--- src/rtl/mem_0_pkg.sv ---
// Shared definitions for the first memory stage.
// Fault cause codes, default address width and the Mem_0 -> Mem_1 bundle.
package mem_0_pkg;

    localparam logic [1:0] FAULT_NONE     = 2'b00;
    localparam logic [1:0] FAULT_MISALIGN = 2'b01;
    localparam logic [1:0] FAULT_RANGE    = 2'b10;
    localparam logic [1:0] FAULT_BOTH     = 2'b11;

    localparam int DATA_ADDR_BITS = 9;

    typedef struct packed {
        logic        oper;
        logic        readmem;
        logic        writemem;
        logic        writereg;
        logic [31:0] data_addr;
        logic [31:0] regb;
        logic [4:0]  regdest;
    } m0_m1_t;

    function automatic logic [1:0] fault_cause(
        input logic misaligned,
        input logic out_of_range
    );
        logic [1:0] c;
        c = FAULT_NONE;
        if (misaligned)   c = c | FAULT_MISALIGN;
        if (out_of_range) c = c | FAULT_RANGE;
        return c;
    endfunction

endpackage

--- src/rtl/mem_0_addr_check.sv ---
// Effective address generation and access checks for Mem_0.
// Purely combinational; the EA wraps modulo 2^32.
module mem_addr_check #(
    parameter int ADDR_BITS = 9
) (
    input  logic [31:0] rega,
    input  logic [31:0] imm,
    input  logic        readmem,
    input  logic        writemem,
    output logic [31:0] ea,
    output logic        misaligned,
    output logic        out_of_range
);

    logic mem_op;

    always_comb begin
        ea           = rega + imm;
        mem_op       = readmem | writemem;
        misaligned   = mem_op & (ea[1:0] != 2'b00);
        out_of_range = mem_op & (ea[31:ADDR_BITS] != '0);
    end

endmodule

--- src/rtl/mem_0.sv ---
// First memory stage: computes EA, checks it and registers the op
// onto the m0_m1 bus, with a sticky fault record and activity counters.
module mem_0
    import mem_0_pkg::*;
#(
    parameter int ADDR_BITS = DATA_ADDR_BITS,
    parameter int CNT_W     = 16
) (
    input  logic             clock,
    input  logic             reset,
    input  logic             iss_m0_oper,
    input  logic             iss_m0_readmem,
    input  logic             iss_m0_writemem,
    input  logic [31:0]      iss_m0_rega,
    input  logic [31:0]      iss_m0_imm,
    input  logic [31:0]      iss_m0_regb,
    input  logic [4:0]       iss_m0_regdest,
    input  logic             iss_m0_writereg,
    input  logic             m0_stall,
    input  logic             m0_flush,
    input  logic             m0_fault_clear,
    output logic             m0_m1_oper,
    output logic             m0_m1_readmem,
    output logic             m0_m1_writemem,
    output logic             m0_m1_writereg,
    output logic [31:0]      m0_m1_data_addr,
    output logic [31:0]      m0_m1_regb,
    output logic [4:0]       m0_m1_regdest,
    output logic             m0_fault,
    output logic [1:0]       m0_fault_cause,
    output logic [31:0]      m0_fault_addr,
    output logic [CNT_W-1:0] m0_load_count,
    output logic [CNT_W-1:0] m0_store_count
);

    logic [31:0] ea;
    logic        misaligned;
    logic        out_of_range;

    mem_addr_check #(
        .ADDR_BITS (ADDR_BITS)
    ) u_check (
        .rega         (iss_m0_rega),
        .imm          (iss_m0_imm),
        .readmem      (iss_m0_readmem),
        .writemem     (iss_m0_writemem),
        .ea           (ea),
        .misaligned   (misaligned),
        .out_of_range (out_of_range)
    );

    m0_m1_t          bus_d,       bus_q;
    logic            fault_d,     fault_q;
    logic [1:0]      cause_d,     cause_q;
    logic [31:0]     faddr_d,     faddr_q;
    logic [CNT_W-1:0] ld_cnt_d,   ld_cnt_q;
    logic [CNT_W-1:0] st_cnt_d,   st_cnt_q;

    logic advance;
    logic fault;
    logic take;
    logic take_fault;

    always_comb begin
        advance    = ~m0_flush & ~m0_stall;
        fault      = iss_m0_oper & (misaligned | out_of_range);
        take       = advance & iss_m0_oper & ~fault;
        take_fault = advance & fault;
    end

    always_comb begin
        bus_d = bus_q;
        if (m0_flush) begin
            bus_d = '0;
        end else if (!m0_stall) begin
            bus_d = '0;
            if (take) begin
                bus_d.oper      = 1'b1;
                bus_d.readmem   = iss_m0_readmem;
                bus_d.writemem  = iss_m0_writemem;
                bus_d.writereg  = iss_m0_writereg;
                bus_d.data_addr = ea;
                bus_d.regb      = iss_m0_regb;
                bus_d.regdest   = iss_m0_regdest;
            end
        end
    end

    // A new fault in the same cycle as a clear is recorded: set wins.
    always_comb begin
        fault_d = fault_q;
        cause_d = cause_q;
        faddr_d = faddr_q;
        if (m0_fault_clear) begin
            fault_d = 1'b0;
            cause_d = FAULT_NONE;
            faddr_d = '0;
        end
        if (take_fault && (!fault_q || m0_fault_clear)) begin
            fault_d = 1'b1;
            cause_d = fault_cause(misaligned, out_of_range);
            faddr_d = ea;
        end
    end

    // Read+write together counts as a load.
    always_comb begin
        ld_cnt_d = ld_cnt_q;
        st_cnt_d = st_cnt_q;
        if (take && iss_m0_readmem) begin
            ld_cnt_d = ld_cnt_q + CNT_W'(1);
        end else if (take && iss_m0_writemem) begin
            st_cnt_d = st_cnt_q + CNT_W'(1);
        end
    end

    always_ff @(posedge clock or negedge reset) begin
        if (!reset) begin
            bus_q    <= '0;
            fault_q  <= 1'b0;
            cause_q  <= FAULT_NONE;
            faddr_q  <= '0;
            ld_cnt_q <= '0;
            st_cnt_q <= '0;
        end else begin
            bus_q    <= bus_d;
            fault_q  <= fault_d;
            cause_q  <= cause_d;
            faddr_q  <= faddr_d;
            ld_cnt_q <= ld_cnt_d;
            st_cnt_q <= st_cnt_d;
        end
    end

    always_comb begin
        m0_m1_oper      = bus_q.oper;
        m0_m1_readmem   = bus_q.readmem;
        m0_m1_writemem  = bus_q.writemem;
        m0_m1_writereg  = bus_q.writereg;
        m0_m1_data_addr = bus_q.data_addr;
        m0_m1_regb      = bus_q.regb;
        m0_m1_regdest   = bus_q.regdest;
        m0_fault        = fault_q;
        m0_fault_cause  = cause_q;
        m0_fault_addr   = faddr_q;
        m0_load_count   = ld_cnt_q;
        m0_store_count  = st_cnt_q;
    end

endmodule

--- config.mk ---
export PLATFORM = ihp-sg13g2
export DESIGN_NAME = mem_0
export DESIGN_NICKNAME = d
export VERILOG_FILES = /design/src/rtl/mem_0_pkg.sv /design/src/rtl/mem_0_addr_check.sv /design/src/rtl/mem_0.sv
export SDC_FILE = /design/constraint.sdc
export NUM_CORES = 1
export LEC_CHECK = 0
export BUFFER_PORTS_ARGS = -buffer_cell sg13g2_buf_2
export CAP_MARGIN = 20
export CORE_ASPECT_RATIO = 0.7
export CORE_MARGIN = 22
export CORE_UTILIZATION = 59
export CTS_CLUSTER_SIZE = 7
export DETAILED_ROUTE_END_ITERATION = 8
export GPL_TIMING_DRIVEN = 1
export HOLD_SLACK_MARGIN = 0.08
export PLACE_DENSITY = 0.94
export SETUP_SLACK_MARGIN = 0.4
export SYNTH_ARGS = -nofsm -noshare
export SYNTH_HDL_FRONTEND = slang
export SYNTH_SLANG_ARGS = --single-unit
--- constraint.sdc ---
create_clock -name clock -period 5.4 [get_ports clock]
set_input_delay 0.54 -clock clock [delete_from_list [all_inputs] [get_ports clock]]
set_output_delay 0.54 -clock clock [all_outputs]
set_load 0.01 [all_outputs]
# Word-level counts from Yosys, hierarchy flattened

Index checks and enable logic that the tools add are counted.

Bits in registers: 140
Output and inout bits: 140
Memory bits (read-only): 0
Memory bits (writable): 0
Memories kept: 0
Input bits: 110
Latch bits: 0

Magnitude comparators: 0
$add $sub $neg: 3
Bitwise logic cells: 13
Shifts and indexed selects: 0
Div/mod/pow operators: 0
Equality and inequality tests: 1
Muxes and demuxes: 11
Multipliers: 0
Reductions and logical operators: 9

Operators by type and width:

| operator                                                        | count |
|---|---|
| 73-bit two-way mux                                              | 3 |
| 32-bit two-way mux                                              | 2 |
| 16-bit by 1-bit adder with 16-bit output, second input constant | 2 |
| 32-bit adder                                                    | 1 |
| 23-bit nonzero test                                             | 1 |
| 1-bit bitwise AND                                               | 7 |
| 2-bit two-way mux                                               | 3 |
| 1-bit NOT                                                       | 4 |
| 2-bit nonzero test                                              | 2 |
| 1-bit logical AND                                               | 3 |
| 1-bit two-way mux                                               | 3 |
| 2-bit by 1-bit != test with 1-bit output, second input constant | 1 |
| 1-bit OR                                                        | 2 |
| 2-bit AND reduction                                             | 1 |
| 1-bit logical NOT                                               | 1 |
| 1-bit logical OR                                                | 1 |

# Longest topological paths before layout

Gate-level depths: netlist (run 1).

Depth in word-level cells: 10
Gate-level depth with buffers: 19
Depth with buffers taken out: 12

# Modules after synthesis

From an unflattened synthesis (run 1), not the netlist that was laid out.

Cells, all modules: 808
Area total of the unflattened synthesis: 13293.0 sq um

Modules (own cells, without submodules):

| module         | instances | cells an instance | area each (sq um) | seq. area each (sq um) |
|---|---|---|---|---|
| mem_0          | 1         | 516               | 10337.5           | 6858.4 |
| mem_addr_check | 1         | 292               | 2955.5            | 0.0 |

# Least setup slack after synthesis (run 1)

Ideal clock, no wire load.

Kind: in2reg
Start point: input port iss_m0_rega[2]
End point: register faddr_q[14] (netlist: m0_fault_addr[14])
Arrival: 2916 ps
Setup slack: 2362 ps
Stages: 19
Path buffers: 7
Path through: buf_4 nand2_1 a221oi_1 or4_1 buf_2 nand3_1 buf_1 a21o_1 a221oi_1 mux2_1 or4_1 or4_1 buf_2 nor3_2 buf_8 a21o_1 buf_8 buf_16 mux2_1

Cells in the longest elaborated chain, start to end: 8

Ends and longest elaborated chain:

| item                                                     | RTL line               | source |
|---|---|---|
| start, declared                                          | mem_0.sv:14            | `input logic [31:0] iss_m0_rega,` |
| 32-bit adder *                                           | mem_0_addr_check.sv:18 | `ea = rega + imm;` |
| 23-bit nonzero test                                      | mem_0_addr_check.sv:21 | `out_of_range = mem_op & (ea[31:ADDR_BITS] != '0);` |
| 1-bit bitwise AND                                        | mem_0_addr_check.sv:21 |  |
| 1-bit OR                                                 | mem_0.sv:66            | `fault = iss_m0_oper & (misaligned \| out_of_range);` |
| 1-bit bitwise AND                                        | mem_0.sv:66            |  |
| 1-bit bitwise AND                                        | mem_0.sv:68            | `take_fault = advance & fault;` |
| 1-bit logical AND                                        | mem_0.sv:99            | `if (take_fault && (!fault_q \|\| m0_fault_clear)) begin` |
| 32-bit two-way mux or 2-bit nonzero test (tied branches) | -                      |  |
| end signal, assigned                                     | mem_0.sv:129           | `faddr_q <= faddr_d;` |
| end, declared                                            | mem_0.sv:55            | `logic [31:0] faddr_d, faddr_q;` |

Mark *: on every way between the ends. The rest lies on a longest branch, timed or not.
A chain may end at the register's enable or synchronous reset.

# Worst setup path after layout (run 1)

Start point: input port iss_m0_rega[0]
End point: register faddr_q[15] (netlist: m0_fault_addr[15])

Cells in the longest elaborated chain, start to end: 8

Ends and longest elaborated chain:

| item                                                      | RTL line |
|---|---|
| 32-bit adder *                                            | mem_0_addr_check.sv:18 |
| 23-bit nonzero test or 2-bit nonzero test (tied branches) | mem_0_addr_check.sv:21, mem_0_addr_check.sv:20 |
| 1-bit bitwise AND, on equally long branches               | mem_0_addr_check.sv:21, mem_0_addr_check.sv:20 |
| 1-bit OR                                                  | mem_0.sv:66 |
| 1-bit bitwise AND                                         | mem_0.sv:66 |
| 1-bit bitwise AND                                         | mem_0.sv:68 |
| 1-bit logical AND                                         | mem_0.sv:99 |
| 32-bit two-way mux or 2-bit nonzero test (tied branches)  | - |

Marked as above.

==> flow_metrics.py, run 1 <==
metrics = {
    "status": {
        "status": "complete, but fails checks",
        "violations": "max-fanout violations",
    },
    "synthesis": {
        "yosys_warnings": 1,
        "synth_area_leaders": "dfrbpq_1 44%, xnor2_1 5.9%, o21ai_1 5.7%",
        "ys_seq_area_share_pct": 43.9,
        "syn_nets": 1114,
        "synth_ff_type": "dfrbpq_1",
        "synth_cells": 1004,
        "yosysTopAreaCell": "dfrbpq_1",
        "syn_avg_cell_area_um2": 15.6,
        "synth_top_area_share_pct": 43.9,
        "ys_ff_latch": 140,
        "synth.distinct_cells": 33,
        "synth_area_um2": 15600,
    },
    "placed_design": {
        "gp_congestion": 0.615,
        "dpl.hpwl_um": 31600,
        "portBuffers": 249,
        "dp_cells": 1239,
    },
    "die": {
        "n_tap_cell": 0,
        "die_h_um": 180,
        "ioPinCount": 250,
        "core_um2": 25700,
        "die_area_um2": 43000,
        "initial_utilization_pct": 60.9,
        "die_w_um": 238,
        "row_count": 35,
    },
    "clock_network": {
        "clk_latency_ps": 370,
        "clkTransAtPathRegs_ps": 30,
        "ctsHoldBuffers": 0,
        "cts_buffers": 49,
        "cts-htree-levels": 5,
        "cts_tree": "built",
        "cts_root_buffer": "buf_8",
        "clockBufferDepth": 3,
        "cts_num_sinks": 140,
        "cts_resized": 0,
        "post-cts-setup-buffer-count": 0,
    },
    "worst_setup_path": {
        "startpoint_type": "input port",
        "cp_top_family": "simple AND/OR/NAND/NOR gates",
        "crit_path_start": "iss_m0_rega[0]",
        "cp_slowest_cell": "nand3_1",
        "r2r-start": "m0_load_count[0]",
        "path_max_fanout": 7,
        "r2r_slack_ps": 3500,
        "worst-path-buf-inv": 4,
        "cpPeakStageDelay_ps": 300,
        "end_kind": "flop",
        "worstPathArrival_ps": 3960,
        "path_class": "input port to flop",
        "path_cells": "buf_2, nand2_1, a221oi_1, or4_1, nand3_1, a21o_1, a221oi_1, mux2_1, or4_1, or4_1, nor3_2, a21o_1, buf_1, buf_1, buf_1, mux2_1",
        "worstPathRequired_ps": 5640,
    },
    "timing": {
        "drv_fanout": 1,
        "worst_pin_slew_ps": 466,
        "hold_viol": 0,
        "setup_viol": 0,
        "finalSetupTns_ps": 0,
        "slew_headroom_pct": 81.4,
        "maxSlewViolCount": 0,
        "fin_worst_skew_ps": 9.70,
        "fmax_mhz": 269,
        "min_period_ps": 3710,
        "rsz0062_at_grt": "false",
        "finalCritPeriodShare_pct": 68.8,
    },
    "global_route": {
        "grtUsagemetal4_pct": 0.312,
        "grt_busiest_layer": "Metal2",
        "grt.total_usage_pct": 12.3,
        "grt_use_metal3_pct": 20.0,
        "grt_use_metal2_pct": 30.0,
        "grt_antenna_before_repair": 0,
        "grt-ovfl-total": 0,
        "grt_pass1_vias": 8274,
        "grt_max_degree": 17,
        "grt_pass1_wl_um": 61200,
    },
    "detailed_routing": {
        "drtPass1Iterations": 4,
        "ant_nets": 0,
        "avgRoutedWirePerCell_um": 31.5,
        "vias": 8333,
        "drtIter0Drc": 560,
        "wl_um": 41000,
        "vias_per_cell": 6.41,
        "drcViolationCount": 0,
    },
    "power": {
        "swShare_pct": 19.6,
        "p_clk_share_pct": 42.0,
        "powerDensity_nw_per_um2": 160,
        "leakage_nw": 565,
        "switching_power_w": 0.000595,
        "vdd_drop_max_mv": 3.77,
        "power_w": 0.00304,
        "combPwrFrac_pct": 10.6,
        "p_int_w": 0.00244,
        "pwr-share-seq_pct": 47.4,
    },
    "flow_run": {
        "drv_cap": 0,
    },
    "layout": {
        "layout_common_cells": "249 x buf_2, 140 x dfrbpq_1, 121 x nand2_1",
        "final_common_cell": "buf_2",
        "nets": 1400,
        "stdcell_count": 1300,
        "syn_to_final_growth_pct": 21.4,
        "n_antenna_cell": 0,
        "drive_gt1_share_pct": 23.3,
    },
    "min_path": {
        "min_from": "m0_store_count[15]",
        "hold_path.class": "flop to flop",
    },
}
## synth_stat cells (all sizes together) (18+ instances only)
| cell type | n |
|---|---|
| a21oi | 36 |
| dfrbpq | 140 |
| nand3 | 28 |
| and2 | 34 |
| o21ai | 98 |
| a21o | 41 |
| mux2 | 38 |
| nor2b | 42 |
| xnor2 | 64 |
| inv | 83 |
| nand2 | 121 |
| nor2 | 43 |
| or2 | 18 |
| nor3 | 23 |
| buf | 77 |
| xor2 | 23 |
## per-stage QoR
stage | cell area, um^2 | setup WS (ps) | utilization [%] | hold WS (ps)
floorplan | 15600 | 2360 | - | 281
CTS | 19000 | 1730 | 73.9 | 279
global placement | 17400 | 1550 | 67.8 | 268
detailed placement | 17400 | 1390 | 67.8 | 273
finish | 19000 | 1690 | 73.9 | 277
global route | 19000 | 1500 | 73.9 | 295
## metal layers
metal	routed length (um)	up-vias
Metal5	109	-
Metal4	2150	16
Metal3	18700	369
Metal2	20000	3914
Metal1	-	4034
## worst paths after layout
check                                      to  cells past startpoint
setup / recovery            m0_fault_addr[15]                     16
hold / removal             m0_store_count[15]                      1
setup reg to reg            m0_load_count[13]                      8
hold reg to reg            m0_store_count[15]                      1
max in group asynchronous       m0_m1_regb[1]                      6
min in group asynchronous            m0_fault                      1
## cell type report
class                      count  area (um^2)
clock buffer                  49         1500
inverter                      83          452
fill                        1099         6690
clock inverter                12         65.3
multi-input combinational    704         7370
sequential                   140         6860
timing repair buffer         312         2720
## sequential cells by signal (all words and copies together) (netlist names)
name / flops
m0_m1_regb: 32
m0_m1_oper: 1
m0_load_count: 16
m0_store_count: 16
m0_m1_readmem: 1
m0_fault: 1
m0_fault_addr: 32
m0_m1_writereg: 1
m0_fault_cause: 2
m0_m1_regdest: 5
m0_m1_writemem: 1
m0_m1_data_addr: 32
## power groups by stage
stage / combinational, W / sequential, W / clock [W]
floorplan: 0.000197 / 0.00145 / 0
finish: 0.000321 / 0.00144 / 0.00128
detailed placement: 0.000311 / 0.00145 / 0
global route: 0.000347 / 0.00144 / 0.00133
CTS: 0.000315 / 0.00144 / 0.00127
global placement: 0.000303 / 0.00145 / 0
## cells by family (layout without fill, tap and decap cells)
kind of cell	after synthesis	after routing	share of synthesized area (%)
multiplexers	38	38	4.42
AO/OA/AOI/OAI	207	207	13.7
AND/OR/NAND/NOR	372	372	20.9
buffers and inverters	160	456	8.89
flip-flops	140	140	43.9
XOR/XNOR	87	87	8.09
## worst register-to-register path: cells and delay by family (launching register included)
family           cells  stage delay, ps
XOR/XNOR             1             130
flip-flops           1             210
AND/OR/NAND/NOR      7            1450
Power figures use the tool's default switching activity.
==> run 2: changes to the inputs <==
--- a/config.mk
+++ b/config.mk
@@ -9,12 +9,12 @@
 export CAP_MARGIN = 20
 export CORE_ASPECT_RATIO = 0.7
 export CORE_MARGIN = 22
-export CORE_UTILIZATION = 59
+export CORE_UTILIZATION = 55
 export CTS_CLUSTER_SIZE = 7
 export DETAILED_ROUTE_END_ITERATION = 8
 export GPL_TIMING_DRIVEN = 1
 export HOLD_SLACK_MARGIN = 0.08
-export PLACE_DENSITY = 0.94
+export PLACE_DENSITY = 0.89
 export SETUP_SLACK_MARGIN = 0.4
 export SYNTH_ARGS = -nofsm -noshare
 export SYNTH_HDL_FRONTEND = slang
==> constraint.sdc (replaced) <==
create_clock -name clock -period 3.7 [get_ports clock]
set_input_delay 0.37 -clock clock [delete_from_list [all_inputs] [get_ports clock]]
set_output_delay 0.37 -clock clock [all_outputs]
set_load 0.01 [all_outputs]
==> flow_metrics.py, run 2 (synthesis gave the netlist of run 1 again) <==
metrics = {
    "global_route": {
        "grt.total_usage_pct": 11.3,
        "grt_max_degree": 17,
        "grt_antenna_before_repair": 0,
        "grt_pass1_vias": 8131,
        "grt-ovfl-total": 0,
        "grt_pass1_wl_um": 59400,
    },
    "clock_network": {
        "ctsHoldBuffers": 0,
        "cts-htree-levels": 5,
        "clk_latency_ps": 370,
        "clkTransAtPathRegs_ps": 30,
        "clockBufferDepth": 3,
        "cts_resized": 0,
        "cts_num_sinks": 140,
        "post-cts-setup-buffer-count": 0,
        "cts_buffers": 49,
        "cts_root_buffer": "buf_8",
        "cts_tree": "built",
    },
    "worst_setup_path": {
        "path_max_fanout": 8,
        "cp_top_family": "simple AND/OR/NAND/NOR gates",
        "rr_worst_depth": 8,
        "worst-path-buf-inv": 2,
        "cp_slowest_cell": "or4_1",
        "r2r-end": "m0_load_count[13]",
        "cpMostUsedCell": "or4_1",
        "cpPeakStageDelay_ps": 270,
        "path_cells": "buf_2, nand2_1, a221oi_1, or4_1, nand3_1, a21o_1, a221oi_1, mux2_1, or4_1, or4_1, nor3_2, a21o_1, buf_1, mux2_1",
        "worstPathArrival_ps": 3280,
        "worstPathRequired_ps": 3940,
        "end_kind": "flop",
        "r2r-start": "m0_load_count[0]",
        "startpoint_type": "input port",
        "r2r_slack_ps": 1790,
        "path_class": "input port to flop",
    },
    "power": {
        "leakage_nw": 712,
        "pwr-share-seq_pct": 47.5,
        "p_clk_share_pct": 42.0,
        "switching_power_w": 0.000860,
        "combPwrFrac_pct": 10.5,
        "vdd_drop_max_mv": 4.94,
        "p_int_w": 0.00356,
        "powerDensity_nw_per_um2": 232,
        "swShare_pct": 19.4,
    },
    "layout": {
        "multi_input_area_um2": 7370,
        "final_util_pct": 67.7,
        "final_common_cell": "buf_2",
        "nets": 1404,
        "drive_gt1_share_pct": 23.8,
        "n_antenna_cell": 0,
        "fillers": 1308,
        "syn_to_final_growth_pct": 21.9,
        "layout_common_cells": "252 x buf_2, 140 x dfrbpq_1, 121 x nand2_1",
        "stdcell_count": 1304,
        "regArea_um2": 6860,
    },
    "die": {
        "die_h_um": 185,
        "ioPinCount": 250,
        "row_count": 37,
        "core_um2": 28100,
        "n_tap_cell": 0,
        "die_area_um2": 45400,
        "initial_utilization_pct": 55.5,
        "die_w_um": 245,
    },
    "detailed_routing": {
        "drtIter0Drc": 451,
        "avgRoutedWirePerCell_um": 30.4,
        "wl_um": 39700,
        "drtPass1Iterations": 5,
        "vias_per_cell": 6.21,
        "vias": 8092,
        "drcViolationCount": 0,
        "ant_nets": 0,
    },
    "min_path": {
        "hold_path.class": "input port to flop",
        "min_to": "m0_m1_regb[0]",
        "min_path_cells": 3,
        "min_from": "iss_m0_regb[0]",
    },
    "timing": {
        "drv_fanout": 1,
        "fin_worst_skew_ps": 12.5,
        "worst_pin_slew_ps": 498,
        "hold_viol": 0,
        "slew_headroom_pct": 80.1,
        "maxSlewViolCount": 0,
        "fmax_mhz": 330,
        "finalSetupTns_ps": 0,
        "rsz0062_at_grt": "false",
        "finalCritPeriodShare_pct": 82.0,
        "setup_viol": 0,
        "min_period_ps": 3030,
    },
    "flow_run": {
        "drv_cap": 0,
    },
    "placed_design": {
        "dpl.hpwl_um": 31400,
        "portBuffers": 249,
        "dp_cells": 1243,
        "gp_congestion": 0.620,
    },
    "status": {
        "status": "complete, but fails checks",
        "violations": "max-fanout violations",
    },
}
[run 2: per-stage QoR]
step	hold WS [ps]	total power (W)	cell area, um^2	worst slack (ps)
finish	186	0.00443	19000	667
global route	147	0.00455	19000	426
CTS	156	0.00442	19000	718
detailed placement	275	0.00257	17500	330
global placement	269	0.00256	17500	453
floorplan	281	0.00241	15600	832
[run 2: worst register-to-register path, stage delays in order, from the launching register on]
cell	delay [ps]
dfrbpq_1	220
and2_1	140
and3_1	180
and3_1	170
and2_1	110
nand4_1	210
nor4_2	400
nand4_1	230
xnor2_1	130
[run 2: area by class of cell]
cell class	instances	share of cell area [%]
multi-input combinational	704	38.7
sequential	140	36.0
timing repair buffer	316	14.6
clock buffer	49	7.90
inverter	83	2.37
clock inverter	12	0.343
[run 2: power by group through the flow]
stage	sequential [W]	clock, W	combinational (W)
floorplan	0.00212	0	0.000288
global placement	0.00212	0	0.000443
detailed placement	0.00212	0	0.000456
CTS	0.00210	0.00186	0.000460
global route	0.00210	0.00194	0.000505
finish	0.00210	0.00186	0.000464
[run 2: how the worst max path moves through the flow]
stage	start	endpoint	slack [ps]	cells after the start
2_1_floorplan	iss_m0_rega[2]	m0_fault_addr[14]	830	19
5_1_grt	iss_m0_rega[10]	m0_m1_data_addr[21]	430	17
3_3_place_gp	iss_m0_imm[0]	m0_fault_addr[2]	450	14
3_5_place_dp	iss_m0_rega[0]	m0_fault_addr[2]	330	14
4_1_cts	iss_m0_imm[0]	m0_fault_addr[6]	720	14
6_report	iss_m0_rega[0]	m0_fault_addr[6]	670	14
[run 2: routing by layer]
metal	vias up	track usage, %	wire length (um)	share of wire [%]
Metal5	-	0	0	0
Metal4	0	0.353	1160	2.9
Metal3	221	18.9	18700	47
Metal2	3826	27.0	19800	50
Metal1	4045	-	-	-
==> run 3: changes to the inputs <==
--- a/config.mk
+++ b/config.mk
@@ -9,12 +9,12 @@
 export CAP_MARGIN = 20
 export CORE_ASPECT_RATIO = 0.7
 export CORE_MARGIN = 22
-export CORE_UTILIZATION = 55
+export CORE_UTILIZATION = 49
 export CTS_CLUSTER_SIZE = 7
 export DETAILED_ROUTE_END_ITERATION = 8
 export GPL_TIMING_DRIVEN = 1
 export HOLD_SLACK_MARGIN = 0.08
-export PLACE_DENSITY = 0.89
+export PLACE_DENSITY = 0.84
 export SETUP_SLACK_MARGIN = 0.4
 export SYNTH_ARGS = -nofsm -noshare
 export SYNTH_HDL_FRONTEND = slang
==> constraint.sdc (replaced) <==
create_clock -name clock -period 2.45 [get_ports clock]
set_input_delay 0.245 -clock clock [delete_from_list [all_inputs] [get_ports clock]]
set_output_delay 0.245 -clock clock [all_outputs]
set_load 0.01 [all_outputs]
==> flow_metrics.py, run 3 (synthesis gave the netlist of run 1 again) <==
metrics = {
    "layout": {
        "nets": 1663,
        "multi_input_area_um2": 7560,
        "regArea_um2": 6860,
        "final_area_um2": 22500,
        "final_util_pct": 71.7,
        "n_antenna_cell": 0,
        "drive_gt1_share_pct": 26.0,
        "syn_to_final_growth_pct": 44.2,
        "layout_common_cells": "267 x buf_2, 222 x buf_1, 140 x dfrbpq_1",
        "final_common_cell": "buf_2",
        "fillers": 1365,
    },
    "detailed_routing": {
        "drtIter0Drc": 697,
        "wl_um": 48500,
        "drtPass1Iterations": 4,
        "dr_wl_metal4_um": 3240,
        "vias": 9400,
        "drcViolationCount": 0,
        "avgRoutedWirePerCell_um": 31.0,
        "vias_per_cell": 6.01,
        "wl_metal3_um": 21000,
        "drt-metal2-wl_um": 24000,
        "ant_nets": 0,
    },
    "die": {
        "ioPinCount": 250,
        "die_area_um2": 49800,
        "n_tap_cell": 0,
        "die_h_um": 193,
        "die_w_um": 257,
        "initial_utilization_pct": 49.7,
        "row_count": 39,
        "core_um2": 31400,
    },
    "clock_network": {
        "clkTransAtPathRegs_ps": 30,
        "cts_root_buffer": "buf_8",
        "cts-htree-levels": 5,
        "clk_latency_ps": 370,
        "cts_num_sinks": 140,
        "clockBufferDepth": 3,
        "cts_tree": "built",
        "cts_buffers": 49,
    },
    "timing": {
        "fin_worst_skew_ps": 4.76,
        "maxSlewViolCount": 0,
        "slew_headroom_pct": 85.0,
        "rsz0062_at_grt": "true",
        "min_period_ps": 2680,
        "drv_fanout": 1,
        "worst_slack_ps": -234,
        "hold_viol": 0,
        "setup_viol": 128,
        "worst_pin_slew_ps": 377,
        "finalCritPeriodShare_pct": 110,
        "fmax_mhz": 373,
    },
    "worst_setup_path": {
        "path_max_fanout": 8,
        "end_kind": "flop",
        "path_class": "input port to flop",
        "startpoint_type": "input port",
        "worstPathArrival_ps": 2880,
        "worstPathRequired_ps": 2640,
    },
    "flow_run": {
        "drv_cap": 0,
    },
    "global_route": {
        "grt_pass1_vias": 9294,
        "grt_pass1_wl_um": 68300,
        "grt_max_degree": 17,
        "grt_antenna_before_repair": 0,
        "grt.total_usage_pct": 12.2,
        "grt-ovfl-total": 0,
    },
    "power": {
        "leakage_nw": 768,
        "vdd_drop_max_mv": 6.55,
        "powerDensity_nw_per_um2": 309,
        "power_w": 0.00695,
    },
    "placed_design": {
        "dpl.hpwl_um": 33400,
        "gp_congestion": 0.607,
        "dp_slack_ps": -346,
        "placed_area_um2": 18900,
        "portBuffers": 249,
    },
    "status": {
        "status": "complete, but fails checks",
        "violations": "max-fanout violations, negative setup slack",
    },
    "min_path": {
        "hold_path.class": "input port to flop",
    },
}
==> run 3: path summary, 6_finish.rpt <==
kind                                   startpoint                   to  slack [ps]  cells after the start
worst min register to register  m0_load_count[15]    m0_load_count[15]         280                      1
min in group asynchronous                   reset   m0_m1_data_addr[9]         280                      2
worst max-delay path               iss_m0_rega[0]       m0_m1_regb[24]        -230                     17
worst min-delay path               iss_m0_readmem     m0_load_count[0]         110                      3
worst max register to register   m0_load_count[0]    m0_load_count[12]         620                     10
max in group asynchronous                   reset  m0_m1_data_addr[19]        1520                      4
==> run 3: what timing repair did <==
action                     4_1_cts  5_1_grt
hold endpoints to repair        36        1
setup endpoints to repair      134      135
pin swaps                       19       32
setup buffers                   47       22
hold buffers                    36        1
resized for setup               57       45
==> run 3: layer usage <==
| metal | track usage [%] | part of all wire [%] | vias up |
|---|---|---|---|
| Metal5 | 0 | 0.46 | - |
| Metal3 | 19.2 | 43 | 445 |
| Metal2 | 29.6 | 50 | 4363 |
| Metal4 | 1.22 | 6.7 | 19 |
| Metal1 | - | - | 4573 |
==> run 3: final cells by class <==
cell class	instances	area share, %
repair buffers	575	27.0
flip-flops and latches	140	30.5
multi-input cells	704	33.6
inverters	83	2.01
clock inverters	12	0.290
clock buffers	49	6.68
==> run 3: metrics by stage <==
| step | TNS [ps] | hold slack, ps | std cells |
|---|---|---|---|
| after global placement | -24970 | 258 | 1396 |
| after detailed placement | -37260 | 259 | 1396 |
| after floorplan | -5110 | 274 | 1004 |
| after CTS | 0 | 88.2 | 1540 |
| after global routing | -31070 | 83.8 | 1563 |
| final | -12690 | 108 | 1563 |
==> run 3: where the power goes <==
part           internal (W)  switching, W
logic              0.000449      0.000500
registers           0.00315     0.0000207
clock network       0.00195      0.000877
total               0.00555       0.00140
==> run 3: critical path: stages <==
cell	delay, ps
buf_16	50
nand2_2	80
a221oi_1	190
buf_2	130
or4_1	140
nand3_1	160
a21o_1	160
a221oi_1	240
mux2_1	220
or4_1	200
or4_1	260
nor4_2	220
nor2_2	100
buf_8	100
buf_16	80
buf_8	70
o21ai_1	210
